$ cat src/rtl/fetch_ctrl.sv
// fetch_ctrl: instruction-fetch sequencer in front of a combinational ROM.
// Owns the fetch PC, buffers {pc, instr} pairs in a 2-entry FIFO toward
// decode, and handles redirects, halts and out-of-window/misaligned faults.
// Optional macro FETCH_CNT_EN enables the pushed-instruction counter.
module fetch_ctrl #(
  parameter logic [31:0] PC_RESET = 32'h0000_3000,
  parameter int          IM_AW    = 10
) (
  input  logic              clk,
  input  logic              reset,
  output logic [IM_AW-1:0]  iaddr,
  input  logic [31:0]       idata,
  input  logic              redirect_valid,
  input  logic [31:0]       redirect_pc,
  input  logic              halt_req,
  output logic              out_valid,
  input  logic              out_ready,
  output logic [31:0]       out_instr,
  output logic [31:0]       out_pc,
  output logic              fault,
  output logic [31:0]       fault_pc,
  output logic [31:0]       fetch_count
);

  typedef enum logic [1:0] {RUN, HALT, FAULT} state_t;

  // Size of the fetchable window in bytes
  localparam logic [31:0] WIN_BYTES = 32'd4 << IM_AW;

  state_t      r_state;
  state_t      w_state_nxt;
  logic [31:0] r_fetch_pc;
  logic [31:0] r_fault_pc;
  logic [1:0]  r_count;
  logic        r_head;
  logic        r_tail;
  logic [31:0] r_q_pc    [2];
  logic [31:0] r_q_instr [2];

  logic [31:0] w_off;
  logic        w_in_window;
  logic        w_push;
  logic        w_pop;
  logic        w_set_fault;

  // Below-base PCs wrap to large offsets and fall outside the window
  assign w_off       = r_fetch_pc - PC_RESET;
  assign w_in_window = (r_fetch_pc[1:0] == 2'b00) && (w_off < WIN_BYTES);
  assign iaddr       = w_off[IM_AW+1:2];

  assign out_valid = (r_count != 2'd0);
  assign out_pc    = out_valid ? r_q_pc[r_head]    : 32'h0;
  assign out_instr = out_valid ? r_q_instr[r_head] : 32'h0;
  assign fault     = (r_state == FAULT);
  assign fault_pc  = r_fault_pc;

  // Handshake decode and next-state logic; redirect overrides everything
  always_comb begin
    w_pop       = out_valid && out_ready && !redirect_valid;
    // A full queue still accepts a push when the head leaves this cycle
    w_push      = (r_state == RUN) && !halt_req && !redirect_valid &&
                  w_in_window && ((r_count != 2'd2) || w_pop);
    w_state_nxt = r_state;
    w_set_fault = 1'b0;
    if (redirect_valid) begin
      w_state_nxt = halt_req ? HALT : RUN;
    end else begin
      case (r_state)
        RUN: begin
          if (halt_req) begin
            w_state_nxt = HALT;
          end else if (!w_in_window) begin
            w_state_nxt = FAULT;
            w_set_fault = 1'b1;
          end
        end
        HALT: begin
          if (!halt_req) w_state_nxt = RUN;
        end
        FAULT: begin
          w_state_nxt = FAULT;
        end
        default: begin
          w_state_nxt = RUN;
        end
      endcase
    end
  end

  // Control state: FSM, fetch PC, queue pointers/count, fault PC
  always_ff @(posedge clk) begin
    if (!reset) begin
      r_state    <= RUN;
      r_fetch_pc <= PC_RESET;
      r_fault_pc <= 32'h0;
      r_count    <= 2'd0;
      r_head     <= 1'b0;
      r_tail     <= 1'b0;
    end else begin
      r_state <= w_state_nxt;
      if (w_set_fault) r_fault_pc <= r_fetch_pc;
      if (redirect_valid) begin
        r_fetch_pc <= redirect_pc;
        r_count    <= 2'd0;
        r_head     <= 1'b0;
        r_tail     <= 1'b0;
      end else begin
        if (w_push) begin
          r_fetch_pc <= r_fetch_pc + 32'd4;
          r_tail     <= ~r_tail;
        end
        if (w_pop) r_head <= ~r_head;
        case ({w_push, w_pop})
          2'b10:   r_count <= r_count + 2'd1;
          2'b01:   r_count <= r_count - 2'd1;
          default: r_count <= r_count;
        endcase
      end
    end
  end

  // Queue storage; contents are only observed through the count-gated outputs
  always_ff @(posedge clk) begin
    if (w_push) begin
      r_q_pc[r_tail]    <= r_fetch_pc;
      r_q_instr[r_tail] <= idata;
    end
  end

`ifdef FETCH_CNT_EN
  logic [31:0] r_fetch_count;

  // Pushed-instruction counter; only reset clears it, redirects do not
  always_ff @(posedge clk) begin
    if (!reset) begin
      r_fetch_count <= 32'h0;
    end else if (w_push) begin
      r_fetch_count <= r_fetch_count + 32'd1;
    end
  end

  assign fetch_count = r_fetch_count;
`else
  assign fetch_count = 32'h0;
`endif

endmodule

$ cat config.mk
export PLATFORM = asap7
export DESIGN_NAME = fetch_ctrl
export DESIGN_NICKNAME = d
export VERILOG_FILES = /design/src/rtl/fetch_ctrl.sv
export SDC_FILE = /design/constraint.sdc
export NUM_CORES = 1
export LEC_CHECK = 0
export BUFFER_PORTS_ARGS = -buffer_cell BUFx2_ASAP7_75t_R
export CAP_MARGIN = 20
export CELL_PAD_IN_SITES_DETAIL_PLACEMENT = 0
export CELL_PAD_IN_SITES_GLOBAL_PLACEMENT = 2
export CORE_ASPECT_RATIO = 0.9
export CORE_MARGIN = 3
export CORE_UTILIZATION = 33
export CORNER = BC
export CTS_BUF_LIST = BUFx4_ASAP7_75t_R BUFx8_ASAP7_75t_R
export CTS_CLUSTER_SIZE = 24
export DETAILED_ROUTE_END_ITERATION = 7
export GPL_TIMING_DRIVEN = 0
export HOLD_SLACK_MARGIN = 2.0
export PLACE_DENSITY_LB_ADDON = 0.1
export SKIP_LAST_GASP = 1
export SLEW_MARGIN = 20
export SYNTH_ARGS = -nofsm -noshare
export SYNTH_HDL_FRONTEND = slang
export SYNTH_SLANG_ARGS = --single-unit
$ cat constraint.sdc
# times in ps, capacitances in fF
create_clock -name clk -period 215 [get_ports clk]
set_input_delay 53.75 -clock clk [delete_from_list [all_inputs] [get_ports clk]]
set_output_delay 53.75 -clock clk [all_outputs]
set_load 10 [all_outputs]
==> flow_summary_export.csv, run 1 <==
group,metric,value,unit
power,netSwitchingPower,0.0008413,W
worst_hold_path,hold_start,"idata[17]",
setup_path,cp-start-kind,"register",
synthesis,avgSynthCellArea,0.1279,um2
clock_network,clock_latency,61,ps
synthesis,ys_seq_area_share,45.01,%
sta,fin_ws,-44.73,ps
floorplanning,num_rows,68,
floorplanning,die_area,664.2,um2
synthesis,netlist_area,128.9,um2
power,p_per_area,17320,nW/um2
route,post_drt_wl_per_cell,2.629,um
route,vias,9698,
route,via_per_inst,6.522,
layout,final.fill_count,2133,
layout,syn_to_final_growth,35.17,%
power,p_sw_share,27.88,%
clock_network,cts-buffers-inserted,17,
route,drc,0,
setup_path,reg2reg_from,"r_fetch_pc[23]",
placement,gp_congestion,0.5455,
worst_hold_path,worstHoldPathCells,2,
setup_path,cp-end-kind,"output pin",
sta,hold_violations,0,
sta,setup_violations,171,
status,outcome,"finished with violations",
layout,layout-drive-gt1-share,54.40,%
synthesis,synth_top_area_share,45.01,%
setup_path,critical-path-max-stage-delay,42,ps
sta,slew_headroom,71.08,%
route,wl_m2,1.675,mm
power,p_int,0.002177,W
setup_path,critPathBufInv,3,
synthesis,syn_inst,1008,
layout,layout.cells.non_filler,1487,
synthesis,yosysWarnings,1,
route,drtPass1Iterations,4,
synthesis,synth_seq_cells,199,
sta,fin_hold_ws,7.356,ps
placement,port_buffers,176,
clock_network,clk_pin_slew,17,ps
setup_path,ff2ff_path_depth,9,
floorplanning,initial_core_util,33.77,%
setup_path,worst-setup-path-type,"register to output pin",
worst_hold_path,min_path_type,"primary input to register",
clock_network,cts_max_path_buffers,2,
run,drv_cap,0,
sta,rsz0062_at_grt,"true",
global_routing,grt_pass1_vias,8838,
power,power.share.sequential,51.8,%
route,wl_m4,381,um
setup_path,cp_max_fo,10,
power,p_clk_share,31.7,%
placement,dp_hpwl,2.818,mm
setup_path,crit_path_cell_trace,"BUFx6f, BUFx6f, NAND2x1, OA211x2, BUFx3",
floorplanning,die_h,24.75,um
route,drt_wl_total,3.909,mm
setup_path,reg2reg_slack,-17,ps
sta,skew,4.368,ps
synthesis,yosysUniqueCellTypes,32,
status,violations,"negative setup slack",
floorplanning,ios,209,
layout,diodes,0,
route,final_antenna_net_count,0,
sta,fin_tns_setup,-3366,ps
setup_path,cp_top_family,"buffers and inverters",
clock_network,cts_root_buf,"BUFx4",
setup_path,cp.required,161,ps
clock_network,clock_sinks,199,
setup_path,worstPathArrival,206,ps
setup_path,slowest_stage,"DFFHQNx1",
setup_path,r2r_end,"r_q_pc[0][3]",
synthesis,synth.largest_area_cell,"DFFHQNx1",
clock_network,cts_tree,"built",
global_routing,gr-usage-all-layers,6.828,%
sta,slew_viol_final,0,
floorplanning,coreArea,381.7,um2
synthesis,synth.area.top_cells,"DFFHQNx1, NAND2x1, OA211x2",
sta,period_share,120.8,%
sta,tightest_slew,92.54,ps
placement,dpl.cell_count,1351,
setup_path,crit_top_cell,"BUFx6f",
layout,nNetsFinal,1407,
floorplanning,die_x,26.83,um
power,ir_worst_vdd,6549,uV
power,pwr-share-comb,16.5,%
route,drtIter0Drc,156,
clock_network,cts_htree_levels,4,
global_routing,grt_remaining_overflow,0,
global_routing,grt_pass1_wl,5.542,mm
route,wl_m3,1.617,mm
sta,max_freq,3850,MHz
power,leakagePower,146.8,nW
global_routing,grt_max_degree,17,
worst_hold_path,holdPathEnd,"r_q_instr[1][17]",
sta,min_period,259.7,ps
[through the flow]
step	setup slack (ps)	utilization [%]	area [um2]	power (W)
after floorplan	-1.535	-	130.3	0.001950
after global placement	-53.76	38.55	147.1	0.002041
final	-44.73	45.65	174.3	0.003018
after CTS	-51.36	43.32	165.3	0.003004
after detailed placement	-54.30	38.55	147.1	0.002040
after global routing	-55.52	45.65	174.3	0.003099
[flip-flops by register name (all words and copies together) (netlist names), named ones only]
register / cells
r_count: 2
r_fetch_pc: 32
r_q_pc: 64
r_state: 2
fault_pc: 32
r_head: 1
r_q_instr: 64
r_tail: 1
[cell type report]
type | count | area [um2] | share of cell area (%)
inverters | 137 | 6.167 | 3.539
tie cells | 32 | 1.400 | 0.8032
well taps | 136 | 3.966 | 2.276
repair buffers | 282 | 29.55 | 16.96
flip-flops and latches | 199 | 58.07 | 33.32
plain buffers | 106 | 13.02 | 7.472
multi-input cells | 563 | 57.74 | 33.13
clock inverters | 12 | 0.9185 | 0.5271
clock buffers | 20 | 3.426 | 1.966
[synth_stat cells (all sizes together)]
cell / count
OR3: 5
AOI21: 3
OA211: 108
OR4: 2
AND2: 49
TIELO: 1
AO221: 3
AND5: 7
INV: 137
OR2: 3
AO32: 2
BUF: 110
AO211: 1
DFFHQN: 199
OA21: 106
AND3: 14
XNOR2: 2
NOR2: 23
OAI21: 4
NAND2: 158
NOR3: 1
AO21: 56
AND4: 13
OR5: 1
[power by group through the flow]
stage	clock network [W]	registers, W	logic, W
2_1_floorplan	0	0.00161	0.000344
3_3_place_gp	0	0.00161	0.000429
3_5_place_dp	0	0.00161	0.000428
4_1_cts	0.000975	0.00156	0.000469
5_1_grt	0.00101	0.00157	0.000519
6_report	0.000958	0.00156	0.000497
[kinds of logic (layout without fill, tap and decap cells)]
kind of cell           Yosys count  in the layout  synth area share, %
AO/OA/AOI/OAI                  283            283                23.30
AND/OR/NAND/NOR                276            278                19.45
buffers and inverters          247            557                11.95
flip-flops                     199            199                45.01
XOR/XNOR                         2              2               0.2488
other                            1             32              0.03393
[per-layer routing]
metal | vias to the layer above | GRT usage, % | part of all wire [%]
M6 | 0 | 0 | 0
M3 | 432 | 11.58 | 41
M2 | 5243 | 15.44 | 43
M1 | 3893 | - | -
M4 | 130 | 3.760 | 9.7
M7 | - | 0 | 0
M5 | 0 | 2.900 | 6.0
[layout by cell type (no fill, tap or decap), types with 3 or more instances in the layout]
cell and instances:
AND5x1 4, OA21x2 106, OA211x2 108, AOI21x1 3
INVx3 4, INVx4 3, TIELOx1 32, OR3x1 5
OAI21x1 4, BUFx4f 19, BUFx8 19, NAND2x2 27
AO221x1 3, NAND2x1 133, AND2x2 46, INVx2 14
AND5x2 3, AND3x1 13, BUFx2 182, BUFx3 69
AO21x1 56, NOR2x1 22, AND2x4 3, DFFHQNx2 3
BUFx6f 85, INVx1 126, BUFx12f 33, DFFHQNx1 196
AND4x1 13
[worst max-delay path by stage]
stage	from	to	slack, ps	cells after the start
finish	register	out_instr[24]	-45	5
global route	register	out_instr[24]	-56	5
CTS	register	out_instr[30]	-51	4
detailed placement	redirect_valid	r_q_instr[0][26]	-54	9
global placement	redirect_valid	r_q_instr[0][26]	-54	9
floorplan	r_fetch_pc[21]	r_q_pc[0][2]	-2	8
[timing repair]
| item | 4_1_cts | 5_1_grt |
|---|---|---|
| cloned | 16 | 12 |
| gates resized for setup | 279 | 131 |
| hold endpoints to repair | 0 | 39 |
| hold buffers | 0 | 23 |
| pin swaps | 30 | 28 |
| endpoints found under the setup margin | 225 | 211 |
| setup buffers | 47 | 13 |
Power figures use the tool's default switching activity.
==> inputs of run 2 (changes only) <==
--- a/config.mk
+++ b/config.mk
@@ -19,6 +19,7 @@
 export GPL_TIMING_DRIVEN = 0
 export HOLD_SLACK_MARGIN = 2.0
 export PLACE_DENSITY_LB_ADDON = 0.1
+export SETUP_SLACK_MARGIN = 30.0
 export SKIP_LAST_GASP = 1
 export SLEW_MARGIN = 20
 export SYNTH_ARGS = -nofsm -noshare
==> run 2 against run 1 <==
- the flow still finishes with violations (negative setup slack)
- die area unchanged
- power decreased by 0.32%
- via count increased by 1.6%
- non-clock buffer count increased by 16
- sequential share of layout area decreased by 0.60 points
- highest routed layer unchanged
- clock-buffer cell count decreased by 1
- critical path type unchanged
- setup slack got worse by 3.1 ps
- first-iteration DRC count decreased by 4.5%
==> flow_summary_export.csv, run 2 (synthesis gave the netlist of run 1 again) <==
group,metric,value,unit
status,outcome,"finished with violations",
status,violations,"negative setup slack",
layout,final_common_cell,"DFFHQNx1",
placement,port_buffers,176,
global_routing,grt_max_degree,17,
sta,tightest_slew,98.33,ps
route,via_per_inst,6.559,
layout,diodes,0,
setup_path,cp_max_fo,10,
clock_network,cts-buffers-inserted,17,
floorplanning,die_x,26.83,um
worst_hold_path,min_path_type,"primary input to register",
placement,dpl.cell_count,1351,
layout,reg.largest.list,"r_q_instr: 64 flops, r_q_pc: 64 flops",
layout,nNetsFinal,1423,
worst_hold_path,hold_start,"idata[25]",
setup_path,reg2reg_from,"r_fetch_pc[23]",
layout,layout.cells.non_filler,1503,
floorplanning,num_rows,68,
route,wl_m3,1.665,mm
layout,final.fill_count,2144,
worst_hold_path,holdPathEnd,"r_q_instr[0][25]",
route,post_drt_wl_per_cell,2.623,um
setup_path,worst-setup-path-type,"register to output pin",
setup_path,cp-start-kind,"register",
clock_network,cts_tree,"built",
setup_path,cp-end-kind,"output pin",
setup_path,cp.required,161,ps
setup_path,reg2reg_slack,-16,ps
clock_network,cts_root_buf,"BUFx4",
route,drc,0,
sta,period_share,122.2,%
power,leakagePower,151.7,nW
sta,rsz0062_at_grt,"true",
setup_path,worstPathArrival,209,ps
route,drtIter0Drc,149,
route,wl_m4,418,um
sta,slew_viol_final,0,
clock_network,cts_max_path_buffers,2,
clock_network,clock_sinks,199,
global_routing,grt_remaining_overflow,0,
route,final_antenna_net_count,0,
route,wl_m2,1.621,mm
route,drt_wl_total,3.943,mm
floorplanning,coreArea,381.7,um2
sta,hold_violations,0,
worst_hold_path,worstHoldPathCells,2,
floorplanning,ios,209,
clock_network,clock_latency,62,ps
sta,skew,5.137,ps
sta,fin_ws,-47.79,ps
placement,gp_congestion,0.5406,
global_routing,gr-usage-all-layers,6.964,%
setup_path,r2r_end,"r_q_instr[0][29]",
sta,setup_violations,209,
global_routing,grt_pass1_vias,9112,
floorplanning,die_area,664.2,um2
layout,final_util,46.49,%
route,vias,9858,
placement,dp_hpwl,2.787,mm
run,drv_cap,0,
sta,slew_headroom,69.27,%
clock_network,clk_pin_slew,16,ps
route,drtPass1Iterations,4,
layout,layout-drive-gt1-share,55.52,%
sta,max_freq,3805,MHz
floorplanning,die_h,24.75,um
setup_path,ff2ff_path_depth,9,
power,p_per_area,16960,nW/um2
sta,min_period,262.8,ps
power,ir_worst_vdd,5741,uV
layout,syn_to_final_growth,37.64,%
layout,final_cell_mix,"DFFHQNx1, BUFx2, NAND2x1, INVx1, OA211x2",
global_routing,grt_pass1_wl,5.621,mm
clock_network,cts_htree_levels,4,
floorplanning,initial_core_util,33.77,%
==> run 2: per-layer routing <==
| metal | vias to the layer above | GRT usage (%) | part of all wire (%) |
|---|---|---|---|
| M6 | 0 | 0 | 0 |
| M7 | - | 0 | 0 |
| M2 | 5332 | 14.95 | 41 |
| M1 | 3925 | - | - |
| M5 | 0 | 2.847 | 6.1 |
| M3 | 450 | 12.41 | 42 |
| M4 | 151 | 4.058 | 11 |
==> run 2: through the flow <==
stage | worst slack (ps) | instance area (um2) | hold slack [ps] | TNS, ps | total power [W]
2_1_floorplan | 4.512 | 133.5 | 36.70 | 0 | 0.001951
3_3_place_gp | -43.22 | 150.3 | 37.40 | -4992 | 0.002041
3_5_place_dp | -44.28 | 150.3 | 37.60 | -5078 | 0.002041
4_1_cts | -51.54 | 171.2 | 2.585 | -3976 | 0.003006
5_1_grt | -58.15 | 177.4 | 2.012 | -5264 | 0.003092
6_report | -47.79 | 177.4 | 7.834 | -4007 | 0.003008
==> run 2: cell type report <==
| type | count | area [um2] | share of cell area, % |
|---|---|---|---|
| Inverter | 137 | 6.211 | 3.500 |
| Sequential cell | 199 | 58.07 | 32.73 |
| Clock inverter | 13 | 0.9623 | 0.5423 |
| Clock buffer | 19 | 3.251 | 1.832 |
| Tie cell | 32 | 1.400 | 0.7888 |
| Buffer | 110 | 13.59 | 7.658 |
| Timing Repair Buffer | 294 | 30.76 | 17.34 |
| Tap cell | 136 | 3.966 | 2.235 |
| Multi-Input combinational cell | 563 | 59.22 | 33.38 |
==> run 2: critical path, stage by stage (launching register included) <==
cell	delay [ps]
DFFHQNx1	44
BUFx6f	20
BUFx6f	21
NAND2x1	7
OA211x2	27
BUFx3	20
==> run 2: report_power, final <==
group | switching [W] | leakage (nW) | total (W) | internal, W
clock network | 0.000520 | 3.47 | 0.000940 | 0.000420
logic | 0.000263 | 118 | 0.000507 | 0.000244
registers | 0.0000614 | 30.2 | 0.00156 | 0.00150
==> run 2: worst max-delay path by stage <==
stage / cells past startpoint / to / slack, ps / start
2_1_floorplan: 8 / r_q_pc[0][2] / 5 / r_fetch_pc[21]
3_3_place_gp: 9 / r_q_instr[0][29] / -43 / redirect_valid
3_5_place_dp: 9 / r_q_pc[0][3] / -44 / redirect_valid
4_1_cts: 5 / out_pc[8] / -52 / register
5_1_grt: 5 / out_instr[24] / -58 / register
6_report: 5 / out_instr[23] / -48 / register
==> run 2: what timing repair did <==
action / in CTS / in global routing
cloned: 23 / 5
setup buffers: 62 / 9
resized for setup: 290 / 69
hold endpoints to repair: 0 / 35
pin swaps: 30 / 22
hold buffers: 0 / 21
setup endpoints to repair: 284 / 284
